`src/rtl/adder_pkg.sv`:
```
// rtl/adder_pkg.sv - shared constants for the registered carry-lookahead adder
package adder_pkg;
    localparam int ADDER_WIDTH_DEFAULT = 8;
    localparam int CLA_BLOCK           = 4;
endpackage

```
`src/rtl/adder_cla4.sv`:
```
// rtl/adder_cla4.sv - one 4-bit carry-lookahead block with group generate/propagate
module adder_cla4 (
    input  logic [3:0] a,
    input  logic [3:0] b,
    input  logic       cin,
    output logic [3:0] s,
    output logic       g,
    output logic       p
);
    logic [3:0] w_g;
    logic [3:0] w_p;
    logic [3:0] w_c;

    assign w_g = a & b;
    assign w_p = a ^ b;

    // Internal carries expanded so no bit ripples through its neighbour.
    assign w_c[0] = cin;
    assign w_c[1] = w_g[0] | (w_p[0] & cin);
    assign w_c[2] = w_g[1] | (w_p[1] & w_g[0]) | (w_p[1] & w_p[0] & cin);
    assign w_c[3] = w_g[2] | (w_p[2] & w_g[1]) | (w_p[2] & w_p[1] & w_g[0])
                  | (w_p[2] & w_p[1] & w_p[0] & cin);

    assign s = w_p ^ w_c;
    assign g = w_g[3] | (w_p[3] & w_g[2]) | (w_p[3] & w_p[2] & w_g[1])
             | (w_p[3] & w_p[2] & w_p[1] & w_g[0]);
    assign p = &w_p;
endmodule

```
`src/rtl/adder.sv`:
```
// rtl/adder.sv - registered WIDTH-bit CLA adder; ADDER_OVERFLOW_EN adds a signed overflow flag
module adder
    import adder_pkg::*;
#(
    parameter int WIDTH = ADDER_WIDTH_DEFAULT
) (
    input  logic             clk,
    input  logic             rst_n,
    input  logic [WIDTH-1:0] x,
    input  logic [WIDTH-1:0] y,
    input  logic             carry_in,
    output logic [WIDTH-1:0] sum,
`ifdef ADDER_OVERFLOW_EN
    output logic             overflow,
`endif
    output logic             carry_output_bit
);
    localparam int NB = WIDTH / CLA_BLOCK;

    logic [NB:0]        w_gc;
    logic [NB-1:0]      w_bg;
    logic [NB-1:0]      w_bp;
    logic [WIDTH-1:0]   w_sum_next;
    logic [WIDTH-1:0]   r_sum;
    logic               r_carry;

    assign w_gc[0] = carry_in;

    // Group carries ripple block-to-block; each block resolves its own bits in parallel.
    for (genvar k = 0; k < NB; k++) begin : g_blk
        adder_cla4 u_cla4 (
            .a   (x[k*CLA_BLOCK +: CLA_BLOCK]),
            .b   (y[k*CLA_BLOCK +: CLA_BLOCK]),
            .cin (w_gc[k]),
            .s   (w_sum_next[k*CLA_BLOCK +: CLA_BLOCK]),
            .g   (w_bg[k]),
            .p   (w_bp[k])
        );
        assign w_gc[k+1] = w_bg[k] | (w_bp[k] & w_gc[k]);
    end

    always_ff @(posedge clk) begin
        if (!rst_n) begin
            r_sum   <= '0;
            r_carry <= 1'b0;
        end else begin
            r_sum   <= w_sum_next;
            r_carry <= w_gc[NB];
        end
    end

    assign sum              = r_sum;
    assign carry_output_bit = r_carry;

`ifdef ADDER_OVERFLOW_EN
    logic w_ovf_next;
    logic r_overflow;

    assign w_ovf_next = (x[WIDTH-1] == y[WIDTH-1]) && (w_sum_next[WIDTH-1] != x[WIDTH-1]);

    always_ff @(posedge clk) begin
        if (!rst_n) begin
            r_overflow <= 1'b0;
        end else begin
            r_overflow <= w_ovf_next;
        end
    end

    assign overflow = r_overflow;
`endif
endmodule

```
`config.mk`:
```
export PLATFORM = ihp-sg13g2
export DESIGN_NAME = adder
export DESIGN_NICKNAME = d
export VERILOG_FILES = /design/src/rtl/adder_pkg.sv /design/src/rtl/adder_cla4.sv /design/src/rtl/adder.sv
export SDC_FILE = /design/constraint.sdc
export NUM_CORES = 1
export LEC_CHECK = 0
export CAP_MARGIN = 30
export CELL_PAD_IN_SITES_DETAIL_PLACEMENT = 1
export CELL_PAD_IN_SITES_GLOBAL_PLACEMENT = 2
export CORE_AREA = 18 18 81 84
export CTS_BUF_LIST = sg13g2_buf_8 sg13g2_buf_16
export CTS_CLUSTER_DIAMETER = 100
export CTS_CLUSTER_SIZE = 7
export DETAILED_ROUTE_END_ITERATION = 16
export DIE_AREA = 0 0 99 102
export DONT_BUFFER_PORTS = 1
export PLACE_DENSITY = 0.73
export RECOVER_POWER = 25
export SETUP_SLACK_MARGIN = 0.02
export SLEW_MARGIN = 20
export SYNTH_ARGS = -nofsm -noshare
export SYNTH_HDL_FRONTEND = slang
export SYNTH_SLANG_ARGS = --single-unit
```
`constraint.sdc`:
```
create_clock -name clk -period 1.45 [get_ports clk]
set_clock_uncertainty 0.2 [all_clocks]
set_input_delay 0.0725 -clock clk [delete_from_list [all_inputs] [get_ports clk]]
set_output_delay 0.0725 -clock clk [all_outputs]
set_load 0.005 [all_outputs]
```
## After elaboration in Yosys (flattened, before gate mapping)

Index checks and enable logic that the tools add are counted.

- Bitwise gates (word level): 56
- Reduce and logical (&&, ||, !) cells: 2

Operators with widths:

| cell | count |
|---|---|
| $and 1x1->1 | 30 |
| $or 1x1->1 | 20 |
| $xor 4x4->4 | 4 |
| $and 4x4->4 | 2 |
| $reduce_and 4->1 | 2 |

- Register bits: 9
- Input bits: 19
- Output and inout bits: 9
- Word-level logic and storage cells: 60

## Logic depth before layout (Yosys ltp)

Gate-level depths: netlist (run 1).

- Depth in word-level cells: 9
- Mapped depth: 6
- Depth with buffers taken out: 6

## By module

Synthesis (run 1) repeated with hierarchy kept, for this count alone.

- Cells, all modules: 105
- Area total of the unflattened synthesis: 1426.1 µm²

By module, submodules not included:

| module | times used | cells an instance | area each (µm²) | sequential area each (µm²) |
|---|---|---|---|---|
| adder_cla4 | 2 | 41 | 431.8 | 0.0 |
| adder | 1 | 23 | 562.5 | 440.9 |

## Worst setup path before layout (run 1)

OpenSTA, ideal clock, no wires.

- Path kind: input to register
- Start: input port carry_in
- End: register r_sum[5], in the netlist sum[5]
- Setup time: 0.124 ns
- Data arrival time: 0.829 ns
- Data required time: 1.126 ns
- Setup slack: 0.297 ns
- Stages: 6
- Path buffers: 0
- Cells stage by stage: a21oi_2 o21ai_1 a22oi_1 a21oi_1 or3_1 a21oi_2

- Cells in the longest elaborated chain, start to end: 5

Ends and longest elaborated chain:

| what | RTL line | text |
|---|---|---|
| start, declared | adder.sv:11 | `input logic carry_in,` |
| $and 1x1->1 | adder.sv:39 | `assign w_gc[k+1] = w_bg[k] \| (w_bp[k] & w_gc[k]);` |
| $or 1x1->1 | adder.sv:39 |  |
| $and 1x1->1 | adder_cla4.sv:19 | `assign w_c[1] = w_g[0] \| (w_p[0] & cin);` |
| $or 1x1->1 | adder_cla4.sv:19 |  |
| $xor 4x4->4 | adder_cla4.sv:24 | `assign s = w_p ^ w_c;` |
| end signal, assigned | adder.sv:47 | `r_sum <= w_sum_next;` |
| end, declared | adder.sv:24 | `logic [WIDTH-1:0] r_sum;` |

No other way between the ends.
A chain may end at the register's enable or synchronous reset.

## Worst setup path in the final report (run 1)

- Start: input port y[6]
- End: register r_sum[6], in the netlist sum[6]

- Cells in the longest elaborated chain, start to end: 2

Ends and longest elaborated chain:

| what | RTL line | text |
|---|---|---|
| start, declared | adder.sv:10 | `input logic [WIDTH-1:0] y,` |
| $xor 4x4->4 | adder_cla4.sv:15 | `assign w_p = a ^ b;` |
| $xor 4x4->4 | adder_cla4.sv:24 |  |

No other way between the ends.

==> results of run 1 <==
-- where the power goes --
group / switching (mW) / internal [mW]
registers: 0.00821 / 0.371
clock network: 0.0593 / 0.154
logic: 0.0521 / 0.0618
total: 0.120 / 0.587
-- critical path: cells and delay by family --
family / cells / cell delay, ns
xor gates and xnor gates: 2 / 0.20
buffers and inverters: 2 / 0.76
and+or+nand+nor: 1 / 0.06
-- sequential cells by signal, summed over array words and instances (netlist names) --
name	count
sum	8
carry_output_bit	1
-- cells by family after synthesis --
logic type / Yosys count
AND/OR/NAND/NOR: 30
AO/OA/AOI/OAI: 21
XOR/XNOR: 13
flip-flops: 9
buffers and inverters: 6
other: 1
-- cells in the final DEF, fill, tap and decap left out, types with 4 or more instances in the layout --
cell type      count
a21oi_1            5
dfrbpq_1           9
dlygate4sd3_1     11
inv_1              7
nand2_1            4
nor2_1            12
o21ai_1           10
or2_1              4
tiehi              9
xnor2_1           10
-- routing by layer --
layer	vias to the layer above	routed length (um)	GRT usage	share of wire
Metal1	312	-	-	-
Metal2	241	1270	0.0912	0.56
Metal3	2	994	0.0498	0.43
Metal4	0	18	0	0.0079
Metal5	-	0	0	0
-- what timing repair did --
action	in CTS	in global routing
hold endpoints to repair	8	0
setup buffers	0	0
hold buffers	11	0
-- how the worst max path moves through the flow --
stage,startpoint,endpoint,slack (ns),cells past startpoint
detailed placement,carry_in,sum[6],0.16,6
global route,y[6],sum[6],0.10,5
CTS,y[6],sum[6],0.15,5
floorplan,carry_in,sum[5],0.30,6
global placement,carry_in,sum[5],0.19,6
finish,y[6],sum[6],0.16,5
-- final cells by class --
cell class,instances,area (sq um),area share
clock buffers,3,70.8,0.0484
clock inverters,1,5.44,0.00372
inverters,6,32.7,0.0223
multi-input cells,64,660,0.452
flip-flops and latches,9,441,0.301
tie cells,9,65.3,0.0447
repair buffers,12,187,0.128
-- per-stage QoR --
| stage | hold slack (ns) | util |
|---|---|---|
| global placement | 0.00309 | 0.301 |
| CTS | 0.00127 | 0.365 |
| finish | -0.00484 | 0.365 |
| floorplan | -0.0161 | - |
| detailed placement | 0.00278 | 0.301 |
| global route | 0.0194 | 0.365 |
==> out/metrics.cfg, run 1 <==
[drt]
num_vias = 555
avgRoutedWirePerCell_um = 22.0
viasPerCell = 5.34
drtPass1Iterations = 4
route.detailed.drc = 0
postRouteAntennaNets = 0
drt_wl_total_um = 2290
drt_iter0_drc = 13

[worst_hold_path]
worstHoldPathCells = 4
hold_end = sum[3]
min_path_type = in2reg
hold_start = x[2]

[setup_path]
critPathKind = in2reg
cp_slowest_cell = dlygate4sd3_1
required_ns = 1.25
crit_arrival_ns = 1.09
critPathLaunchType = input port
crit_path_max_fanout = 3
end_kind = flip-flop
slowest_delay_ns = 0.39
cpMostUsedCell = dlygate4sd3_1
crit_chain = dlygate4sd3_1, xor2_1, dlygate4sd3_1, xnor2_1, nor2_1

[pwr]
vdd_drop_max_uv = 559
power_density_nw_per_um2 = 483
power_mw = 0.707
power_leakage_nw = 157

[floorplan]
start_util = 0.285
core_area_sq_um = 4010
design.die.area_sq_um = 10100
tap_cells = 0
die_h_um = 102
io_pins = 28
die_x_um = 99
rows = 17

[synth]
yosys_warnings = 1
synth_flop_cell = dfrbpq_1
yosysSeqAreaShare = 0.386
synth_area_leaders = dfrbpq_1, xnor2_1, o21ai_1
synth_comb_area_leader = simple AND/OR/NAND/NOR gates
synth_area_sq_um = 1140
synth_cell_types = 20
synthesis.instances = 80
yosys_register_bits = 9
synth-compound-area-share = 0.188
muxShareOfSynthArea = 0
ys_top_cells_by_count = nor2_1, o21ai_1, xnor2_1
avgSynthCellArea_sq_um = 14.3
synth_top_area_cell = dfrbpq_1
synth_top_area_share = 0.386
yosys.area_share.simple = 0.226
yosys.cell_count.top_type = nor2_1
synth_xor_area_frac = 0.165

[global_routing]
grt_max_degree = 7
antenna_found_initial = 0
first_global_vias = 608
grt_first_pass_wirelength_um = 3840
grt_use_total = 0.0342
grt_overflow_total = 0

[sta]
tightest_slew_ns = 0.290
fmax_mhz = 775
min_period_ns = 1.29
slew_violations = 0
hold_violations = 2
setup_ws_ns = 0.159
setup_viol = 0
tns_ns = 0
drv_fanout = 0
relSlewSlack = 0.884
rsz0062_at_grt = no
hold_slack_ns = -0.00484
fin_crit_sh = 0.890

[finish]
fin_cells = 104
area_growth_pct = 28.1
nets = 124
final_area_sq_um = 1460
antenna_cells = 0
fillers = 300
drive_above_1_share = 0.0673

[cts]
cts_sinks = 9
cts_tree = built
cts-buffers-inserted = 3
cts_resized = 0
cts_buffer_depth = 2
cts_root_buf = buf_8
path_clk_slew_ns = 0.02
h-tree-depth = 1

[placed_design]
port_buffers = 0
routabilityCongestion = 0.507
pre_cts_ws_ns = 0.160
place_area_sq_um = 1210
place_inst = 89

[job]
cap_violations = 0

[status]
status = finished, violations left
violations = hold timing

Power figures use the tool's default switching activity.
==> run 2, diff against run 1 <==
CTS_BUF_LIST = sg13g2_buf_4   (was sg13g2_buf_8 sg13g2_buf_16)
==> run 2 against run 1 <==
  * The run now ends clean
  * Non-clock buffer count rose by 7
  * Cell count rose by 6.7%
  * Flip-flop and latch count did not move
  * Via count rose by 5.2%
  * Combinational power rose by 17%
  * Total power fell by 9.5%
  * Utilization rose by 2.2 points
  * Wire length rose by 5.5%
  * Final area rose by 6.0%
  * Critical endpoint is now sum[3]
==> out/metrics.cfg, run 2 (same netlist as run 1, synthesis figures left out) <==
[global_routing]
grt_use_total = 0.0361
grt_overflow_total = 0
grt_first_pass_wirelength_um = 4050
first_global_vias = 653
grt_max_degree = 7
antenna_found_initial = 0

[setup_path]
cp_slowest_cell = dlygate4sd3_1
end_kind = flip-flop
slowest_delay_ns = 0.40
crit_arrival_ns = 1.17
required_ns = 1.29
crit_chain = dlygate4sd3_1, a21oi_1, o21ai_1, dlygate4sd3_1, xor2_1, nor2_1
critPathKind = in2reg
cpMostUsedCell = dlygate4sd3_1
critPathLaunchType = input port
crit_path_max_fanout = 4

[sta]
rsz0062_at_grt = no
fin_crit_sh = 0.914
tightest_slew_ns = 0.324
hold_violations = 0
slew_violations = 0
relSlewSlack = 0.871
setup_viol = 0
min_period_ns = 1.33
tns_ns = 0
drv_fanout = 0
fmax_mhz = 754

[floorplan]
io_pins = 28
design.die.area_sq_um = 10100
core_area_sq_um = 4010
die_h_um = 102
start_util = 0.285
rows = 17
die_x_um = 99
tap_cells = 0

[cts]
path_clk_slew_ns = 0.04
h-tree-depth = 1
cts_buffer_depth = 2
cts-buffers-inserted = 3
cts_tree = built
cts_resized = 0
cts_root_buf = buf_4
postCtsHoldBufs = 18
cts_setup_buffers = 0
cts_sinks = 9

[drt]
drt_iter0_drc = 11
wl_metal4_um = 0
drtPass1Iterations = 4
route.detailed.drc = 0
drt_wl_total_um = 2410
avgRoutedWirePerCell_um = 21.7
viasPerCell = 5.26
postRouteAntennaNets = 0
num_vias = 584
dr_wl_metal3_um = 1030
wl_metal2_um = 1390

[placed_design]
routabilityCongestion = 0.507
port_buffers = 0

[worst_hold_path]
min_path_type = in2reg

[pwr]
vdd_drop_max_uv = 1520
power_mw = 0.640
power_density_nw_per_um2 = 413
power_leakage_nw = 152

[job]
cap_violations = 0

[finish]
drive_above_1_share = 0.0631
final_common_cell = dlygate4sd3_1
fillers = 294
layout_common_cells = dlygate4sd3_1, nor2_1, o21ai_1, xnor2_1
nets = 131
area_growth_pct = 35.8
antenna_cells = 0
largest_reg_flops = 8

[status]
status = finished, final reports clean

[run 2: per-stage QoR]
step	area [sq um]	hold WS, ns	instances	setup WS, ns	utilization
5_1_grt	1550	0.0617	111	0.0649	0.386
3_5_place_dp	1210	0.00278	89	0.160	0.301
3_3_place_gp	1210	0.00309	89	0.188	0.301
4_1_cts	1550	0.0336	111	0.123	0.386
2_1_floorplan	1200	-0.0161	88	0.297	-
6_report	1550	0.0376	111	0.124	0.386
[run 2: cell type report]
type                       count  area [sq um]  area share
clock buffer                   3          43.5      0.0281
clock inverter                 1          5.44     0.00351
inverter                       6          32.7      0.0211
multi-input combinational     64           660       0.426
sequential                     9           441       0.285
tie                            9          65.3      0.0422
timing repair buffer          19           301       0.194
[run 2: worst max-delay path, delay by kind of cell]
kind,cells,cell delay (ns)
AND/OR/NAND/NOR,1,0.06
buffers and inverters,2,0.78
AO/OA/AOI/OAI,2,0.15
XOR/XNOR,1,0.10
[run 2: power breakdown]
| group | switching (mW) | internal, mW |
|---|---|---|
| clock | 0.0503 | 0.0777 |
| sequential | 0.00821 | 0.370 |
| combinational | 0.0555 | 0.0777 |
| total | 0.114 | 0.526 |
[run 2: worst paths after layout]
check | startpoint | to | cells after the start | slack, ns
worst min-delay path | y[1] | sum[2] | 4 | 0.04
worst max-delay path | x[2] | sum[3] | 6 | 0.12
[run 2: per-layer routing]
layer   up-vias  GRT usage  part of all wire
Metal2      257     0.0978              0.57
Metal5        -          0                 0
Metal1      327          -                 -
Metal4        0          0                 0
Metal3        0     0.0513              0.43
==> run 3, diff against run 2 <==
PLACE_DENSITY = not set   (was 0.73)
PLACE_DENSITY_LB_ADDON = 0.1   (was not set)
clock period = 1.3 ns   (was 1.45 ns; I/O delays follow)
==> run 3 against run 2 <==
  * Flip-flop and latch count stayed put
  * Combinational power up 9%
  * Wire length fell by 2.7%
  * Sequential power increased by 11%
  * Largest cell class unchanged
  * Highest routed layer is now Metal4
==> out/metrics.cfg, run 3 (same netlist as run 1, synthesis figures left out) <==
[status]
status = finished, final reports clean

[finish]
nets = 135
final_common_cell = dlygate4sd3_1
fillers = 295
layout_common_cells = dlygate4sd3_1, nor2_1, o21ai_1, xnor2_1
drive_above_1_share = 0.0609
fin_cells = 115
final_area_sq_um = 1570
finalCoreUtilization = 0.392
largest_reg_flops = 8
antenna_cells = 0
area_growth_pct = 37.8

[sta]
drv_fanout = 0
relSlewSlack = 0.918
slew_violations = 0
setup_viol = 0
fmax_mhz = 811
tightest_slew_ns = 0.204
tns_ns = 0
rsz0062_at_grt = no
fin_crit_sh = 0.949
hold_violations = 0
min_period_ns = 1.23

[drt]
drtPass1Iterations = 4
avgRoutedWirePerCell_um = 20.4
dr_wl_metal3_um = 1090
num_vias = 603
viasPerCell = 5.24
route.detailed.drc = 0
wl_metal4_um = 8
wl_metal2_um = 1250
postRouteAntennaNets = 0
drt_wl_total_um = 2350
drt_iter0_drc = 13

[placed_design]
place_inst = 92
place_area_sq_um = 1230
port_buffers = 0
routabilityCongestion = 0.500

[floorplan]
core_area_sq_um = 4010
die_h_um = 102
design.die.area_sq_um = 10100
rows = 17
io_pins = 28
tap_cells = 0
die_x_um = 99
start_util = 0.285

[cts]
cts_root_buf = buf_4
path_clk_slew_ns = 0.04
cts-buffers-inserted = 3
cts_sinks = 9
cts_buffer_depth = 2
cts_tree = built
h-tree-depth = 1

[pwr]
power_density_nw_per_um2 = 453
power_leakage_nw = 151
vdd_drop_max_uv = 866

[worst_hold_path]
min_path_type = in2reg

[setup_path]
end_kind = flip-flop
crit_path_max_fanout = 4
required_ns = 1.14
crit_arrival_ns = 1.08
critPathKind = in2reg
critPathLaunchType = input port

[global_routing]
grt_overflow_total = 0
grt_first_pass_wirelength_um = 3840
grt_max_degree = 9
first_global_vias = 683
antenna_found_initial = 0
grt_use_total = 0.0341

[job]
cap_violations = 0

-- run 3: cell types whose count changed in the layout (fill, tap and decap cells not counted), sizes merged --
| cell | change |
|---|---|
| buf | +4 |
| dlygate4sd3 | -3 |
| dlygate4sd2 | +3 |
-- run 3: layout make-up --
class	count	area [sq um]	area share
Tie cell	9	65.3	0.0415
Clock buffer	3	43.5	0.0277
Clock inverter	1	5.44	0.00346
Timing Repair Buffer	23	325	0.206
Multi-Input combinational cell	64	660	0.420
Inverter	6	32.7	0.0208
Sequential cell	9	441	0.280
-- run 3: stage by stage --
stage                     worst slack, ns  power, mW  hold WS (ns)
final                              0.0666      0.713      0.000710
after CTS                          0.0359      0.722       0.00325
after global routing               0.0204      0.754        0.0253
after floorplan                     0.154      0.503       -0.0236
after global placement             0.0999      0.527       -0.0272
after detailed placement           0.0871      0.528       -0.0307
-- run 3: worst paths after layout --
kind,start,end,slack (ns),cells past startpoint
min,y[1],sum[2],0.0007,4
max,y[2],sum[2],0.07,5
-- run 3: worst max-delay path: stages --
cell and delay [ns]:
dlygate4sd3_1 0.38, xnor2_1 0.10, dlygate4sd3_1 0.39, xnor2_1 0.09, nor2_1 0.05
-- run 3: where the power goes --
group / switching, mW / total (mW) / internal, mW
combinational: 0.0620 / 0.145 / 0.0832
clock: 0.0596 / 0.146 / 0.0867
sequential: 0.00870 / 0.421 / 0.413
-- run 3: per-layer routing --
metal,share of wire,vias up,GRT usage
Metal1,-,334,-
Metal2,0.53,262,0.0832
Metal3,0.46,7,0.0557
Metal4,0.0034,0,0
Metal5,0,-,0
-- run 3: what timing repair did --
action,in CTS,in global routing
hold endpoints to repair,9,0
setup endpoints to repair,0,2
setup buffers,0,1
hold buffers,18,0
resized for setup,0,3
